## src/rtl/y86_instr_writer.sv

```systemverilog
// Y86-64 instruction encoder: packs one decoded instruction into 1/2/9/10 bytes
// and streams them, one byte per cycle, into instruction memory at a write pointer.
module y86_instr_writer #(
  parameter int unsigned MEM_SIZE = 1024
) (
  input  logic        clk,
  input  logic        reset,
  input  logic        addr_load,
  input  logic [63:0] addr_in,
  input  logic        in_valid,
  output logic        in_ready,
  input  logic [3:0]  icode,
  input  logic [3:0]  ifun,
  input  logic [3:0]  rA,
  input  logic [3:0]  rB,
  input  logic [63:0] valC,
  output logic        mem_we,
  output logic [63:0] mem_addr,
  output logic [7:0]  mem_wdata,
  output logic [63:0] wr_ptr,
  output logic        done,
  output logic        instr_err,
  output logic        imem_err
);

  localparam int unsigned BUF_BYTES = 10;
  localparam int unsigned IDX_W     = 4;
  localparam logic [63:0] MAX_ADDR  = 64'(MEM_SIZE - 1);

  typedef enum logic {IDLE, EMIT} state_t;

  state_t                      state, state_n;
  logic [BUF_BYTES-1:0][7:0]   ibuf, ibuf_n;
  logic [IDX_W-1:0]            idx, idx_n;
  logic [IDX_W-1:0]            len, len_n;
  logic [63:0]                 wr_ptr_n;
  logic                        mem_we_n;
  logic [63:0]                 mem_addr_n;
  logic [7:0]                  mem_wdata_n;
  logic                        done_n;
  logic                        instr_err_n;
  logic                        imem_err_n;
  logic [IDX_W-1:0]            accept_len;
  logic [BUF_BYTES-1:0][7:0]   packed_instr;

  // Encoded length per icode; 0 marks an invalid icode.
  function automatic logic [IDX_W-1:0] instr_len(input logic [3:0] ic);
    logic [IDX_W-1:0] n;
    case (ic)
      4'h0, 4'h1, 4'h9:        n = IDX_W'(1);
      4'h2, 4'h6, 4'hA, 4'hB:  n = IDX_W'(2);
      4'h3, 4'h4, 4'h5:        n = IDX_W'(10);
      4'h7, 4'h8:              n = IDX_W'(9);
      default:                 n = IDX_W'(0);
    endcase
    return n;
  endfunction

  // Byte image of the instruction; valC is little-endian after the optional register byte.
  function automatic logic [BUF_BYTES-1:0][7:0] pack_instr(
    input logic [3:0]       ic,
    input logic [3:0]       fn,
    input logic [3:0]       ra,
    input logic [3:0]       rb,
    input logic [63:0]      vc,
    input logic [IDX_W-1:0] n
  );
    logic [BUF_BYTES-1:0][7:0] p;
    p    = '0;
    p[0] = {ic, fn};
    if (n == IDX_W'(9)) begin
      for (int i = 0; i < 8; i++) p[i+1] = vc[8*i +: 8];
    end else begin
      p[1] = {ra, rb};
      if (n == IDX_W'(10)) begin
        for (int i = 0; i < 8; i++) p[i+2] = vc[8*i +: 8];
      end
    end
    return p;
  endfunction

  assign in_ready     = (state == IDLE) && !addr_load && !imem_err;
  assign accept_len   = instr_len(icode);
  assign packed_instr = pack_instr(icode, ifun, rA, rB, valC, accept_len);

  // Next-state logic; write outputs are computed one cycle ahead so they leave registers.
  always_comb begin
    state_n     = state;
    ibuf_n      = ibuf;
    idx_n       = idx;
    len_n       = len;
    wr_ptr_n    = wr_ptr;
    mem_we_n    = 1'b0;
    mem_addr_n  = mem_addr;
    mem_wdata_n = mem_wdata;
    done_n      = 1'b0;
    instr_err_n = 1'b0;
    imem_err_n  = imem_err;

    case (state)
      IDLE: begin
        if (addr_load) begin
          wr_ptr_n = addr_in;
        end else if (in_valid && in_ready) begin
          if (accept_len == IDX_W'(0)) begin
            instr_err_n = 1'b1;
          end else if (wr_ptr > MAX_ADDR) begin
            imem_err_n = 1'b1;
          end else begin
            ibuf_n      = packed_instr;
            len_n       = accept_len;
            idx_n       = IDX_W'(1);
            mem_we_n    = 1'b1;
            mem_addr_n  = wr_ptr;
            mem_wdata_n = packed_instr[0];
            wr_ptr_n    = wr_ptr + 64'd1;
            done_n      = (accept_len == IDX_W'(1));
            state_n     = EMIT;
          end
        end
      end

      EMIT: begin
        // idx counts bytes already presented; idx == len means the last byte is on the bus now.
        if (idx == len) begin
          state_n = IDLE;
        end else if (wr_ptr > MAX_ADDR) begin
          imem_err_n = 1'b1;
          state_n    = IDLE;
        end else begin
          mem_we_n    = 1'b1;
          mem_addr_n  = wr_ptr;
          mem_wdata_n = ibuf[idx];
          wr_ptr_n    = wr_ptr + 64'd1;
          idx_n       = idx + IDX_W'(1);
          done_n      = ((idx + IDX_W'(1)) == len);
        end
      end

      default: state_n = IDLE;
    endcase
  end

  always_ff @(posedge clk) begin
    if (reset) begin
      state     <= IDLE;
      ibuf      <= '0;
      idx       <= '0;
      len       <= '0;
      wr_ptr    <= '0;
      mem_we    <= 1'b0;
      mem_addr  <= '0;
      mem_wdata <= '0;
      done      <= 1'b0;
      instr_err <= 1'b0;
      imem_err  <= 1'b0;
    end else begin
      state     <= state_n;
      ibuf      <= ibuf_n;
      idx       <= idx_n;
      len       <= len_n;
      wr_ptr    <= wr_ptr_n;
      mem_we    <= mem_we_n;
      mem_addr  <= mem_addr_n;
      mem_wdata <= mem_wdata_n;
      done      <= done_n;
      instr_err <= instr_err_n;
      imem_err  <= imem_err_n;
    end
  end

endmodule

```

## config.mk

```make
export PLATFORM = ihp-sg13g2
export DESIGN_NAME = y86_instr_writer
export DESIGN_NICKNAME = d
export VERILOG_FILES = /design/src/rtl/y86_instr_writer.sv
export SDC_FILE = /design/constraint.sdc
export NUM_CORES = 1
export LEC_CHECK = 0
export BUFFER_PORTS_ARGS = -buffer_cell sg13g2_buf_2
export CAP_MARGIN = 20
export CORE_MARGIN = 20
export CORE_UTILIZATION = 55
export CTS_BUF_LIST = sg13g2_buf_8
export DETAILED_ROUTE_END_ITERATION = 7
export PLACE_DENSITY = 0.89
export SYNTH_ARGS = -nofsm -noshare
export SYNTH_HDL_FRONTEND = slang
export SYNTH_SLANG_ARGS = --single-unit
```

## constraint.sdc

```tcl
create_clock -name clk -period 1.5 [get_ports clk]
set_clock_uncertainty 0.05 [all_clocks]
set_input_delay 0.3 -clock clk [delete_from_list [all_inputs] [get_ports clk]]
set_output_delay 0.3 -clock clk [all_outputs]
set_load 0.01 [all_outputs]
```

# --- Yosys cells after proc, flatten, opt, wreduce, memory -nomap -nowiden ---
# Memory sizes are Yosys's and may differ from the RTL's.
# Cells that the tools add are included.
word_totals:
  ff_bits: 228
  latchBits: 0
  mem_bits_rw: 0
  rom_bits: 48
  input_bits: 148
  out_inout_bits: 141
  word_cells: 104
  mem_count: 1
classes:
  n_addsub: 2
  mul: 0
  div_mod_pow: 0
  order_cmp: 2
  n_eq_ne: 13
  n_shift: 0
  n_mux: 51
  n_bitwise: 5
  reduce_logical: 11
mem_list:
  columns: ["name", "words", "width", "read_ports", "rd_ports_with_merged_regs", "write_ports", "line_no", "rtl"]
  rows:
  - ["(name not given)", 16, 3, 1, 0, 0, "49", "case (ic)"]
ops:
  columns: ["cell", "n"]
  rows:
  - ["64-bit 2-to-1 mux", 12]
  - ["64-bit case mux with 2 select lines", 2]
  - ["64-bit by 1-bit adder with 64-bit output, second input constant", 1]
  - ["64-bit by 10-bit greater-than comparator with 1-bit output, second input constant", 1]
  - ["8-bit 2-to-1 mux", 8]
  - ["8-bit binary-select mux with 4-bit select", 1]
  - ["4-bit 2-to-1 mux", 6]
  - ["1-bit 2-to-1 mux", 17]
  - ["8-bit case mux with 2 select lines", 1]
  - ["2-bit inequality test, second input constant", 5]
  - ["4-bit == test", 2]
  - ["4-bit == test, second input constant", 2]
  - ["4-bit case mux with 2 select lines", 1]
  - ["1-bit case mux with 2 select lines", 3]
  - ["6-bit AND reduction", 1]
  - ["4-bit by 5-bit less-than comparator with 1-bit output, second input constant", 1]
  - ["1-bit NOT", 5]
  - ["5-bit AND reduction", 1]
  - ["4-bit by 1-bit adder with 4-bit output, second input constant", 1]
  - ["4-bit by 1-bit == test with 1-bit output, second input constant", 1]
  - ["4-bit zero test", 1]
  - ["4-bit AND reduction", 1]
  - ["4-bit OR reduction", 1]
  - ["1-bit logical AND", 3]
  - ["5 further kinds", 6]

# --- Longest topological paths before layout ---
# Gate-level depths: netlist (run 1).
logic_depth:
  word_depth: 7
  mapped_depth: 10
  ltp_nobuf: 5

# --- Least setup slack after synthesis (run 1) ---
# OpenSTA, ideal clock, no wires.
synth_path:
  path_kind: "input to register"
  from: "input icode[2]"
  to: "register mem_wdata[2]"
  setup_ns: 0.124
  arrival_time_ns: 1.213
  slack_ns: 0.113
  stages: 9
  cell_sequence: "buf_2 -> and2_1 -> o21ai_1 -> buf_1 -> nand3_1 -> buf_4 -> buf_8 -> or4_1 -> a21oi_2"
synth_between:
  elab_chain_len: 4
synth_lines:
  columns: ["item", "line_no", "rtl"]
  rows:
  - ["start: declaration", "12", "input logic [3:0] icode,"]
  - ["memory 16 x 3 bit", null, null]
  - ["4-bit zero test", "105", "if (accept_len == IDX_W'(0)) begin"]
  - ["2-bit inequality test (no source line)", null, null]
  - ["6-bit AND reduction (no source line)", null, null]
  - ["end signal: assignment", "165", "mem_wdata <= mem_wdata_n;"]
  - ["end: declaration", "19", "output logic [7:0] mem_wdata,"]
# No other way between the ends.
# A chain may end at the register's enable or synchronous reset.

# --- Worst setup path in the final report (run 1) ---
layout_path:
  from: "register wr_ptr[12]"
  to: "register idx[3]"
layout_between:
  elab_chain_len: 3
layout_lines:
  columns: ["item", "line_no", "rtl"]
  rows:
  - ["start: declaration", "20", "output logic [63:0] wr_ptr,"]
  - ["start signal: assignment", "162", "wr_ptr <= wr_ptr_n;"]
  - ["64-bit by 10-bit greater-than comparator with 1-bit output (*)", "107, 127", null]
  - ["2-bit inequality test (no source line)", null, null]
  - ["6-bit AND reduction (no source line) (*)", null, null]
  - ["end signal: assignment", "160", "idx <= idx_n;"]
  - ["end: declaration", "34", "logic [IDX_W-1:0] idx, idx_n;"]
# Mark *: on every way between the ends. The rest lies on a longest branch, timed or not.

==> metrics.json, run 1 <==
{
  "hold_violations": {"value": 0},
  "worstMarginPinSlew": {"value": 0.2819, "unit": "ns"},
  "synth_compound_area_share": {"value": 10.60, "unit": "%"},
  "report.final.setup_viol": {"value": 139},
  "relative_slew_slack": {"value": 88.76, "unit": "%"},
  "max-vdd-ir-drop": {"value": 10.67, "unit": "mV"},
  "dieWidth": {"value": 238.9, "unit": "um"},
  "cts-htree-levels": {"value": 3},
  "synth_simple_gate_area_share": {"value": 24.30, "unit": "%"},
  "avgSynthCellArea": {"value": 16.51, "unit": "um^2"},
  "worst-path-stages": {"value": 9},
  "grt_antenna_before_repair": {"value": 0},
  "post-route-util": {"value": 81.05, "unit": "%"},
  "core": {"value": 38310, "unit": "um^2"},
  "timing.critical_path.buf_inv": {"value": 4},
  "netlist_instances": {"value": 1318},
  "power_per_cell_area": {"value": 425.3, "unit": "nW/um^2"},
  "critPathCaptureType": {"value": "register"},
  "die_area": {"value": 57060, "unit": "um^2"},
  "fanout_violations": {"value": 0},
  "drt_first_pass_iters": {"value": 5},
  "rows": {"value": 51},
  "place.port_buffers": {"value": 288},
  "metal2Wirelength": {"value": 32.27, "unit": "mm"},
  "hp-start": {"value": "addr_in[46]"},
  "finalSetupTns": {"value": -6.573, "unit": "ns"},
  "detail_route.wirelength": {"value": 70.24, "unit": "mm"},
  "final.period_utilization": {"value": 107.8, "unit": "%"},
  "grt_setup_unrepaired": {"value": "true"},
  "dr.first_iter.drc_count": {"value": 1438},
  "final_antenna_net_count": {"value": 0},
  "clk_pin_slew": {"value": 0.03, "unit": "ns"},
  "num_io_pins": {"value": 289},
  "worstHoldEndpoint": {"value": "wr_ptr[46]"},
  "synth_largest_area_cell": {"value": "dfrbpq_1"},
  "cts_max_path_buffers": {"value": 3},
  "crit_path_start_kind": {"value": "register"},
  "timing.reg2reg.worst_path_depth": {"value": 9},
  "insertedDiodeCount": {"value": 0},
  "place_inst": {"value": 2003},
  "ys_types": {"value": 34},
  "most_common_cell_after_layout_fill_and_taps_aside": {"value": "buf_2"},
  "cpMaxStageDelayCell": {"value": "dfrbpq_1"},
  "globalplace.congestion": {"value": 0.6003},
  "synth_top_cells_by_area": {"value": "dfrbpq_1 51%, a21oi_1 6.8%, nor3_1 5.8%, nand2_1 4.3%, mux2_1 4.2%"},
  "via_per_inst": {"value": 6.650},
  "grt_first_pass_wirelength": {"value": 91.74, "unit": "mm"},
  "tritoncts_clock_tree": {"value": "done"},
  "global_route.overflow_total": {"value": 0},
  "post_synth_xor_area_fraction": {"value": 0.2002, "unit": "%"},
  "fin_crit": {"value": 1.617, "unit": "ns"},
  "detail_route.wl_per_cell": {"value": 34.05, "unit": "um"},
  "hold_path_class": {"value": "in2reg"},
  "path_max_fanout": {"value": 8},
  "root_buffer": {"value": "buf_8"},
  "yosysWarnings": {"value": 1},
  "slowest_delay": {"value": 0.19, "unit": "ns"},
  "post_synth_mux_area_share": {"value": 5.571, "unit": "%"},
  "grt_usage": {"value": 13.76, "unit": "%"},
  "initial_core_util": {"value": 56.79, "unit": "%"},
  "nWellTaps": {"value": 0},
  "cell_area_after_placement": {"value": 27690, "unit": "um^2"},
  "cp_data_arrival_time": {"value": 1.73, "unit": "ns"},
  "clk-insertion-delay-late": {"value": 0.29, "unit": "ns"},
  "drcViolationCount": {"value": 0},
  "syn_area": {"value": 21750, "unit": "um^2"},
  "yosys.area.top_type_share": {"value": 51.12, "unit": "%"},
  "die_h": {"value": 238.9, "unit": "um"},
  "fmax": {"value": 618.4, "unit": "MHz"},
  "yosysSeqAreaShare": {"value": 51.12, "unit": "%"},
  "metal3_wl_post_dr": {"value": 28.26, "unit": "mm"},
  "final-max-slew-violation-count": {"value": 0},
  "grt_pass1_vias": {"value": 12370},
  "worstPathCellList": {"value": "nor4_1, buf_2, and4_1, nand4_1, buf_8, buf_8, buf_2, o21ai_1, a21oi_2"},
  "cellLeakagePower": {"value": 741.2, "unit": "nW"},
  "postLayoutSetupSlackWorst": {"value": -0.1171, "unit": "ns"},
  "failed_checks": {"value": "setup timing"},
  "nets": {"value": 2209},
  "final-instance-count-excl-fill": {"value": 2063},
  "totalPowerFinal": {"value": 13.21, "unit": "mW"},
  "syn_to_final_growth": {"value": 42.72, "unit": "%"},
  "area_of_all_placed_cells_without_fillers": {"value": 31050, "unit": "um^2"},
  "worst_r2r_startpoint": {"value": "wr_ptr[12]"},
  "synth_comb_area_leader": {"value": "simple AND/OR/NAND/NOR gates"},
  "layout_common_cells": {"value": "338 x buf_2, 227 x tiehi, 224 x dfrbpq_1"},
  "max-cap-violations": {"value": 0},
  "ys_seq_elements": {"value": 227},
  "cts.sink_count": {"value": 227},
  "cpLargestDelayFamily": {"value": "simple AND/OR/NAND/NOR gates"},
  "dp_wirelength": {"value": 45.87, "unit": "mm"},
  "critical_path_required": {"value": 1.61, "unit": "ns"},
  "rr_endpoint": {"value": "idx[3]"},
  "grt_max_degree": {"value": 9},
  "cts_buffers": {"value": 38},
  "route.metal4.wl": {"value": 9.574, "unit": "mm"},
  "num_vias": {"value": 13720},
  "outcome": {"value": "finished, violations left"},
  "reg2reg_setup_slack": {"value": -0.12, "unit": "ns"},
  "hold_path_depth": {"value": 3},
  "timing.setup.critical_path_class": {"value": "reg2reg"},
  "drive_above_1_share": {"value": 29.86, "unit": "%"}
}
==> cells in the mapped netlist <==
library cell    n
a21o_1         13
a21oi_1       164
a21oi_2         2
a221oi_1       10
a22oi_1         4
and2_1         61
and3_1          1
and4_1          9
buf_1          74
buf_2          37
buf_4          22
buf_8          11
dfrbpq_1      227
inv_1          60
mux2_1         50
mux4_1          8
nand2_1       129
nand2b_1        5
nand3_1        30
nand3b_1        3
nand4_1        28
nor2_1         67
nor2_2          1
nor2b_1        18
nor3_1        140
nor3_2          2
nor4_1         74
nor4_2          1
o21ai_1        48
or2_1           2
or3_1           2
or4_1          11
tiehi           1
xor2_1          3
==> per-stage QoR <==
step | hold slack (ns) | worst slack (ns)
after floorplan | 0.2198 | 0.1127
after detailed placement | 0.2137 | -0.3866
final | 0.1514 | -0.1171
after global routing | 0.1146 | -0.2245
after global placement | 0.2128 | -0.2573
after CTS | 0.1330 | -0.05452
==> power breakdown <==
| part | total [mW] | switching (mW) | internal (mW) |
|---|---|---|---|
| combinational | 1.20 | 0.724 | 0.472 |
| clock | 3.65 | 1.63 | 2.02 |
| sequential | 8.36 | 0.0524 | 8.30 |
==> routing by layer <==
layer	share of wire (%)	track usage, %	vias up
Metal1	-	-	6070
Metal2	46	35.03	6396
Metal3	40	20.15	1228
Metal4	14	1.707	24
Metal5	0.19	0	-
==> worst max path at each step <==
| stage | startpoint | endpoint |
|---|---|---|
| 3_3_place_gp | wr_ptr[38] | mem_addr[6] |
| 5_1_grt | wr_ptr[39] | ibuf[2] |
| 6_report | wr_ptr[12] | idx[3] |
| 4_1_cts | wr_ptr[41] | ibuf[32] |
| 2_1_floorplan | icode[2] | mem_wdata[2] |
| 3_5_place_dp | wr_ptr[38] | wr_ptr[10] |
==> what timing repair did <==
action / 4_1_cts / 5_1_grt
endpoints found under the setup margin: 173 / 172
setup buffers: 9 / 15
hold buffers: 0 / 0
resized for setup: 137 / 109
pin swaps: 59 / 92
==> layout make-up <==
type / count / area (um^2)
Fill cell: 1255 / 7261
Clock buffer: 41 / 967.1
Clock inverter: 1 / 10.89
Timing Repair Buffer: 621 / 7044
Multi-Input combinational cell: 886 / 9927
Tie cell: 227 / 1647
Sequential cell: 227 / 11130
Inverter: 60 / 326.6
==> state kept, by name, indices dropped and copies added (netlist names) <==
| signal | count |
|---|---|
| instr_err | 1 |
| mem_wdata | 8 |
| mem_addr | 64 |
| state | 1 |
| len | 3 |
| imem_err | 1 |
| done | 1 |
| wr_ptr | 64 |
| idx | 4 |
| ibuf | 80 |
==> cell families after synthesis <==
group / Yosys count
compound gates: 241
xor+xnor: 3
buf+inv: 204
flops: 227
mux: 58
other cells: 1
simple gates: 584
==> tightest hold or removal path: stages <==
cell	delay (ns)
buf_2	0.06
nand2_1	0.03
a21oi_1	0.05
(Power assumes the default switching activity.)
==> run 2, diff against run 1 <==
CTS_BUF_LIST = sg13g2_buf_16   (was sg13g2_buf_8)
==> metrics.json, run 2 (same netlist as run 1, synthesis figures left out) <==
{
  "outcome": {"value": "finished, violations left"},
  "failed_checks": {"value": "setup timing"},
  "fanout_violations": {"value": 0, "change": "unchanged"},
  "largest_register_ffs": {"value": 80, "change": "unchanged"},
  "hold_path_class": {"value": "in2reg"},
  "tritoncts_clock_tree": {"value": "done"},
  "globalplace.congestion": {"value": 0.6003, "change": "unchanged"},
  "timing.critical_path.buf_inv": {"value": 5, "change": "+1"},
  "critical_path_required": {"value": 1.58, "unit": "ns", "change": "-0.03 ns"},
  "totalPowerFinal": {"value": 15.73, "unit": "mW", "change": "+19%"},
  "die_area": {"value": 57060, "unit": "um^2", "change": "unchanged"},
  "cts-htree-levels": {"value": 3, "change": "unchanged"},
  "layout_common_cells": {"value": "337 x buf_2, 227 x tiehi, 221 x dfrbpq_1"},
  "grt_pass1_vias": {"value": 12920, "change": "+4.4%"},
  "cellLeakagePower": {"value": 719.0, "unit": "nW", "change": "-3.0%"},
  "path_max_fanout": {"value": 8, "change": "unchanged"},
  "cts-hold-fix-buffers": {"value": 0, "change": "unchanged"},
  "global_route.overflow_total": {"value": 0, "change": "unchanged"},
  "relative_slew_slack": {"value": 87.89, "unit": "%", "change": "-0.87 points"},
  "timing.setup.critical_path_class": {"value": "reg2reg"},
  "insertedDiodeCount": {"value": 0, "change": "unchanged"},
  "clk_pin_slew": {"value": 0.02, "unit": "ns", "change": "about the same"},
  "max-vdd-ir-drop": {"value": 11.12, "unit": "mV", "change": "+4.2%"},
  "final.period_utilization": {"value": 115.4, "unit": "%", "change": "+7.6 points"},
  "root_buffer": {"value": "buf_16"},
  "most_common_cell_after_layout_fill_and_taps_aside": {"value": "buf_2"},
  "dr.first_iter.drc_count": {"value": 1599, "change": "+11%"},
  "fmax": {"value": 577.8, "unit": "MHz", "change": "-6.6%"},
  "largest_register": {"value": "ibuf"},
  "die_h": {"value": 238.9, "unit": "um", "change": "unchanged"},
  "num-fill-cells": {"value": 1098, "change": "-13%"},
  "clk-insertion-delay-late": {"value": 0.27, "unit": "ns", "change": "-0.02 ns"},
  "critical_path.most_common_cell": {"value": "buf_8"},
  "grt_antenna_before_repair": {"value": 0, "change": "unchanged"},
  "grt_usage": {"value": 15.22, "unit": "%", "change": "+1.5 points"},
  "slowest_delay": {"value": 0.21, "unit": "ns", "change": "+0.02 ns"},
  "max-cap-violations": {"value": 0, "change": "unchanged"},
  "dp_wirelength": {"value": 45.87, "unit": "mm", "change": "unchanged"},
  "postLayoutSetupSlackWorst": {"value": -0.2307, "unit": "ns", "change": "-0.1137 ns"},
  "report.final.setup_viol": {"value": 168, "change": "+21%"},
  "cp_data_arrival_time": {"value": 1.81, "unit": "ns", "change": "+0.08 ns"},
  "rows": {"value": 51, "change": "unchanged"},
  "via_per_inst": {"value": 6.891, "change": "+3.6%"},
  "grt_max_degree": {"value": 9, "change": "unchanged"},
  "grt_setup_unrepaired": {"value": "true"},
  "initial_core_util": {"value": 56.79, "unit": "%", "change": "unchanged"},
  "grt_first_pass_wirelength": {"value": 100.4, "unit": "mm", "change": "+9.4%"},
  "largestRegisters": {"value": "ibuf x80, mem_addr x64, wr_ptr x64"},
  "fin_crit": {"value": 1.731, "unit": "ns", "change": "+0.1137 ns"},
  "core": {"value": 38310, "unit": "um^2", "change": "unchanged"},
  "cts_buffers": {"value": 38, "change": "unchanged"},
  "worstMarginPinSlew": {"value": 0.3037, "unit": "ns", "change": "+0.02172 ns"},
  "detail_route.wl_per_cell": {"value": 37.24, "unit": "um", "change": "+9.4%"},
  "drcViolationCount": {"value": 0, "change": "unchanged"},
  "drt_first_pass_iters": {"value": 5, "change": "unchanged"},
  "power_per_cell_area": {"value": 489.3, "unit": "nW/um^2", "change": "+15%"},
  "num_io_pins": {"value": 289, "change": "unchanged"},
  "cts_max_path_buffers": {"value": 3, "change": "unchanged"},
  "cpLargestDelayFamily": {"value": "simple AND/OR/NAND/NOR gates"},
  "final-max-slew-violation-count": {"value": 0, "change": "unchanged"},
  "hold_violations": {"value": 0, "change": "unchanged"},
  "worst_hold_check_slack": {"value": 0.1616, "unit": "ns", "change": "+0.01022 ns"},
  "nets": {"value": 2215, "change": "+0.27%"},
  "cpMaxStageDelayCell": {"value": "dfrbpq_1"},
  "worstPathCellList": {"value": "nor4_2, buf_2, and4_1, nand4_1, buf_8, buf_8, buf_16, buf_8, o21ai_1, a21oi_2"},
  "cts.sink_count": {"value": 227, "change": "unchanged"},
  "num_vias": {"value": 14260, "change": "+3.9%"},
  "critPathCaptureType": {"value": "register"},
  "drive_above_1_share": {"value": 30.45, "unit": "%", "change": "+0.59 points"},
  "syn_to_final_growth": {"value": 47.76, "unit": "%"},
  "dieWidth": {"value": 238.9, "unit": "um", "change": "unchanged"},
  "nWellTaps": {"value": 0, "change": "unchanged"},
  "detail_route.wirelength": {"value": 77.05, "unit": "mm", "change": "+9.7%"},
  "crit_path_start_kind": {"value": "register"},
  "place.port_buffers": {"value": 288, "change": "unchanged"},
  "final_antenna_net_count": {"value": 0, "change": "unchanged"}
}
-- run 2: cell types whose count changed in the layout (fill, tap and decap cells not counted), moves of 3 or more --
| cell | delta |
|---|---|
| buf_8 | -47 |
| buf_16 | +46 |
| a21oi_1 | -9 |
| a21oi_2 | +9 |
| buf_1 | +8 |
| nor3_1 | -6 |
| nor3_2 | +6 |
| dfrbpq_1 | -3 |
| dfrbpq_2 | +3 |
| nor4_1 | +3 |
| nor4_2 | -3 |
-- run 2: metal layers --
layer / track usage [%] / vias to the layer above / wire [um] / share of wire (%)
Metal1: - / 6089 / - / -
Metal2: 38.27 / 6800 / 35070 / 46
Metal3: 21.64 / 1323 / 30830 / 40
Metal4: 3.113 / 46 / 10900 / 14
Metal5: 0.05389 / - / 243 / 0.32
-- run 2: report_power, final --
group	internal, mW	switching (mW)	total, mW
logic	0.473	0.757	1.23
clock network	4.07	2.04	6.12
registers	8.32	0.0569	8.38
-- run 2: final timing paths --
kind                      from      endpoint  slack [ns]  cells after the start
setup / recovery    wr_ptr[14]        len[1]       -0.23                     10
hold / removal     addr_in[39]    wr_ptr[39]        0.16                      3
setup reg to reg    wr_ptr[14]        len[1]       -0.23                     10
hold reg to reg   mem_addr[30]  mem_addr[30]        0.22                      1
-- run 2: what timing repair did --
| item | 4_1_cts | 5_1_grt |
|---|---|---|
| setup buffers | 5 | 23 |
| pin swaps | 58 | 103 |
| setup endpoints to repair | 173 | 172 |
| gates resized for setup | 137 | 127 |
| endpoints found under the hold margin | 0 | 0 |
-- run 2: final cells by class --
| type | count | area [um^2] | share of cell area (%) |
|---|---|---|---|
| Sequential cell | 227 | 11130 | 34.63 |
| Tie cell | 227 | 1647 | 5.125 |
| Inverter | 60 | 326.6 | 1.016 |
| Clock buffer | 42 | 1905 | 5.927 |
| Timing Repair Buffer | 627 | 7147 | 22.23 |
| Multi-Input combinational cell | 886 | 9988 | 31.07 |
-- run 2: through the flow --
step	instances	instance area (um^2)	setup WS [ns]	TNS (ns)	util, %
3_5_place_dp	2003	27690	-0.3866	-35.71	72.29
2_1_floorplan	1544	23390	0.1127	0	-
3_3_place_gp	2001	27680	-0.2573	-30.34	72.25
6_report	2069	32150	-0.2307	-19.86	83.91
4_1_cts	2047	30800	-0.05596	-3.707	80.39
5_1_grt	2069	32150	-0.3156	-29.34	83.91
-- run 2: worst register-to-register path, stage delays in order, from the launching register on --
cell,delay [ns]
dfrbpq_1,0.21
nor4_2,0.20
buf_2,0.12
and4_1,0.18
nand4_1,0.17
buf_8,0.16
buf_8,0.10
buf_16,0.08
buf_8,0.08
o21ai_1,0.17
a21oi_2,0.11
==> run 3, diff against run 2 <==
BUFFER_PORTS_ARGS = -buffer_cell sg13g2_buf_4   (was -buffer_cell sg13g2_buf_2)
clock period = 1.9 ns   (was 1.5 ns; I/O delays follow)
==> metrics.json, run 3 (same netlist as run 1, synthesis figures left out) <==
{
  "clk-insertion-delay-late": {"value": 0.25, "unit": "ns", "change": "-0.02 ns"},
  "layout_common_cells": {"value": "290 x buf_4, 227 x dfrbpq_1, 227 x tiehi"},
  "metal2Wirelength": {"value": 27.83, "unit": "mm", "change": "-21%"},
  "dieWidth": {"value": 238.9, "unit": "um", "change": "unchanged"},
  "fmax": {"value": 557.9, "unit": "MHz", "change": "-3.4%"},
  "critical_path.most_common_cell": {"value": "and4_1"},
  "critPathCaptureType": {"value": "register"},
  "post-route-util": {"value": 77.73, "unit": "%", "change": "-6.2 points"},
  "route.metal4.wl": {"value": 3.609, "unit": "mm", "change": "-67%"},
  "largest_register_ffs": {"value": 80, "change": "unchanged"},
  "largestRegisters": {"value": "ibuf x80, mem_addr x64, wr_ptr x64"},
  "detail_route.wl_per_cell": {"value": 28.90, "unit": "um", "change": "-22%"},
  "critical_path_required": {"value": 1.96, "unit": "ns", "change": "+0.38 ns"},
  "num_io_pins": {"value": 289, "change": "unchanged"},
  "dr.first_iter.drc_count": {"value": 865, "change": "-46%"},
  "crit_path_start_kind": {"value": "register"},
  "via_per_inst": {"value": 6.095, "change": "-12%"},
  "fin_crit": {"value": 1.792, "unit": "ns", "change": "+0.06162 ns"},
  "grt_first_pass_wirelength": {"value": 85.12, "unit": "mm", "change": "-15%"},
  "metal3_wl_post_dr": {"value": 24.59, "unit": "mm", "change": "-20%"},
  "reg2reg_setup_slack": {"value": 0.11, "unit": "ns", "change": "+0.34 ns"},
  "place.port_buffers": {"value": 288, "change": "unchanged"},
  "insertedDiodeCount": {"value": 0, "change": "unchanged"},
  "relative_slew_slack": {"value": 87.20, "unit": "%", "change": "-0.69 points"},
  "multi_input_gate_area": {"value": 8871, "unit": "um^2", "change": "-11%"},
  "largest_register": {"value": "ibuf"},
  "cts-htree-levels": {"value": 3, "change": "unchanged"},
  "cellLeakagePower": {"value": 781.0, "unit": "nW", "change": "+8.6%"},
  "preCtsSetupSlack": {"value": 0.03612, "unit": "ns", "change": "+0.4227 ns"},
  "power_per_cell_area": {"value": 408.1, "unit": "nW/um^2", "change": "-17%"},
  "global_route.overflow_total": {"value": 0, "change": "unchanged"},
  "worstPathCellList": {"value": "nor4_2, and4_1, and4_1, buf_8, buf_2, buf_1, a21oi_1, nor3_1"},
  "die_area": {"value": 57060, "unit": "um^2", "change": "unchanged"},
  "path_max_fanout": {"value": 8, "change": "unchanged"},
  "nets": {"value": 2087, "change": "-5.8%"},
  "grt_max_degree": {"value": 9, "change": "unchanged"},
  "root_buffer": {"value": "buf_16"},
  "die_h": {"value": 238.9, "unit": "um", "change": "unchanged"},
  "postCtsSetupBuffers": {"value": 0, "change": "-5"},
  "cpMaxStageDelayCell": {"value": "and4_1"},
  "cts-hold-fix-buffers": {"value": 0, "change": "unchanged"},
  "finalSetupTns": {"value": 0, "unit": "ns", "change": "+19.86 ns"},
  "postCtsResizedCells": {"value": 1, "change": "-99%"},
  "place_inst": {"value": 1899, "change": "-5.2%"},
  "globalplace.congestion": {"value": 0.5985, "change": "-0.30%"},
  "cts_max_path_buffers": {"value": 3, "change": "unchanged"},
  "num-fill-cells": {"value": 1489, "change": "+36%"},
  "dp_wirelength": {"value": 45.06, "unit": "mm", "change": "-1.7%"},
  "grt_setup_unrepaired": {"value": "false"},
  "area_of_all_placed_cells_without_fillers": {"value": 29780, "unit": "um^2", "change": "-7.4%"},
  "cts_buffers": {"value": 38, "change": "unchanged"},
  "tritoncts_clock_tree": {"value": "done"},
  "grt_usage": {"value": 12.66, "unit": "%", "change": "-2.6 points"},
  "cell_area_after_placement": {"value": 27850, "unit": "um^2", "change": "+0.56%"},
  "initial_core_util": {"value": 56.79, "unit": "%", "change": "unchanged"},
  "num_vias": {"value": 11830, "change": "-17%"},
  "rows": {"value": 51, "change": "unchanged"},
  "cp_data_arrival_time": {"value": 1.85, "unit": "ns", "change": "+0.04 ns"},
  "report.final.setup_viol": {"value": 0, "change": "-100%"},
  "hold_path_class": {"value": "reg2reg"},
  "final.period_utilization": {"value": 94.33, "unit": "%", "change": "-21 points"},
  "detail_route.wirelength": {"value": 56.10, "unit": "mm", "change": "-27%"},
  "timing.setup.critical_path_class": {"value": "reg2reg"},
  "final-instance-count-excl-fill": {"value": 1941, "change": "-6.2%"},
  "syn_to_final_growth": {"value": 36.87, "unit": "%"},
  "nWellTaps": {"value": 0, "change": "unchanged"},
  "drcViolationCount": {"value": 0, "change": "unchanged"},
  "drive_above_1_share": {"value": 19.32, "unit": "%", "change": "-11 points"},
  "cts.sink_count": {"value": 227, "change": "unchanged"},
  "max-cap-violations": {"value": 0, "change": "unchanged"},
  "grt_pass1_vias": {"value": 11750, "change": "-9.1%"},
  "slowest_delay": {"value": 0.27, "unit": "ns", "change": "+0.06 ns"},
  "core": {"value": 38310, "unit": "um^2", "change": "unchanged"},
  "fanout_violations": {"value": 0, "change": "unchanged"},
  "postLayoutSetupSlackWorst": {"value": 0.1077, "unit": "ns", "change": "+0.3384 ns"},
  "cpLargestDelayFamily": {"value": "simple AND/OR/NAND/NOR gates"},
  "worst_hold_check_slack": {"value": 0.2213, "unit": "ns", "change": "+0.05971 ns"},
  "max-vdd-ir-drop": {"value": 10.73, "unit": "mV", "change": "-3.5%"},
  "final_antenna_net_count": {"value": 0, "change": "unchanged"},
  "most_common_cell_after_layout_fill_and_taps_aside": {"value": "buf_4"},
  "totalPowerFinal": {"value": 12.15, "unit": "mW", "change": "-23%"},
  "grt_antenna_before_repair": {"value": 0, "change": "unchanged"},
  "worstMarginPinSlew": {"value": 0.3209, "unit": "ns", "change": "+0.01720 ns"},
  "layout.area.seq": {"value": 11120, "unit": "um^2", "change": "about the same"},
  "timing.critical_path.buf_inv": {"value": 3, "change": "-2"},
  "final-max-slew-violation-count": {"value": 0, "change": "unchanged"},
  "drt_first_pass_iters": {"value": 4, "change": "-1"},
  "hold_violations": {"value": 0, "change": "unchanged"},
  "outcome": {"value": "complete, no violations"},
  "clk_pin_slew": {"value": 0.02, "unit": "ns", "change": "about the same"}
}
[run 3: worst paths after layout]
check | start | end | depth (start not counted)
setup / recovery | wr_ptr[38] | ibuf[57] | 8
hold / removal | mem_addr[32] | mem_addr[32] | 1
setup reg to reg | wr_ptr[38] | ibuf[57] | 8
hold reg to reg | mem_addr[32] | mem_addr[32] | 1
[run 3: report_power, final]
part | internal [mW] | total, mW | switching [mW]
registers | 6.57 | 6.64 | 0.0643
clock network | 3.21 | 4.70 | 1.48
logic | 0.369 | 0.817 | 0.448
[run 3: layout make-up]
type                       count  share of cell area [%]
sequential                   227                   37.35
multi-input combinational    886                   29.79
timing repair buffer         499                   19.83
tie                          227                   5.533
clock buffer                  42                   6.398
inverter                      60                   1.097
[run 3: worst register-to-register path, stage by stage, from the launching register on]
cell and delay, ns:
dfrbpq_1 0.20, nor4_2 0.23, and4_1 0.25, and4_1 0.27, buf_8 0.13, buf_2 0.09, buf_1 0.19, a21oi_1 0.12
nor3_1 0.13
[run 3: metal layers]
| layer | GRT usage [%] | up-vias | share of wire, % |
|---|---|---|---|
| Metal3 | 19.54 | 537 | 44 |
| Metal4 | 0.9671 | 8 | 6.4 |
| Metal2 | 31.49 | 5455 | 50 |
| Metal5 | 0.02994 | - | 0.13 |
| Metal1 | - | 5830 | - |
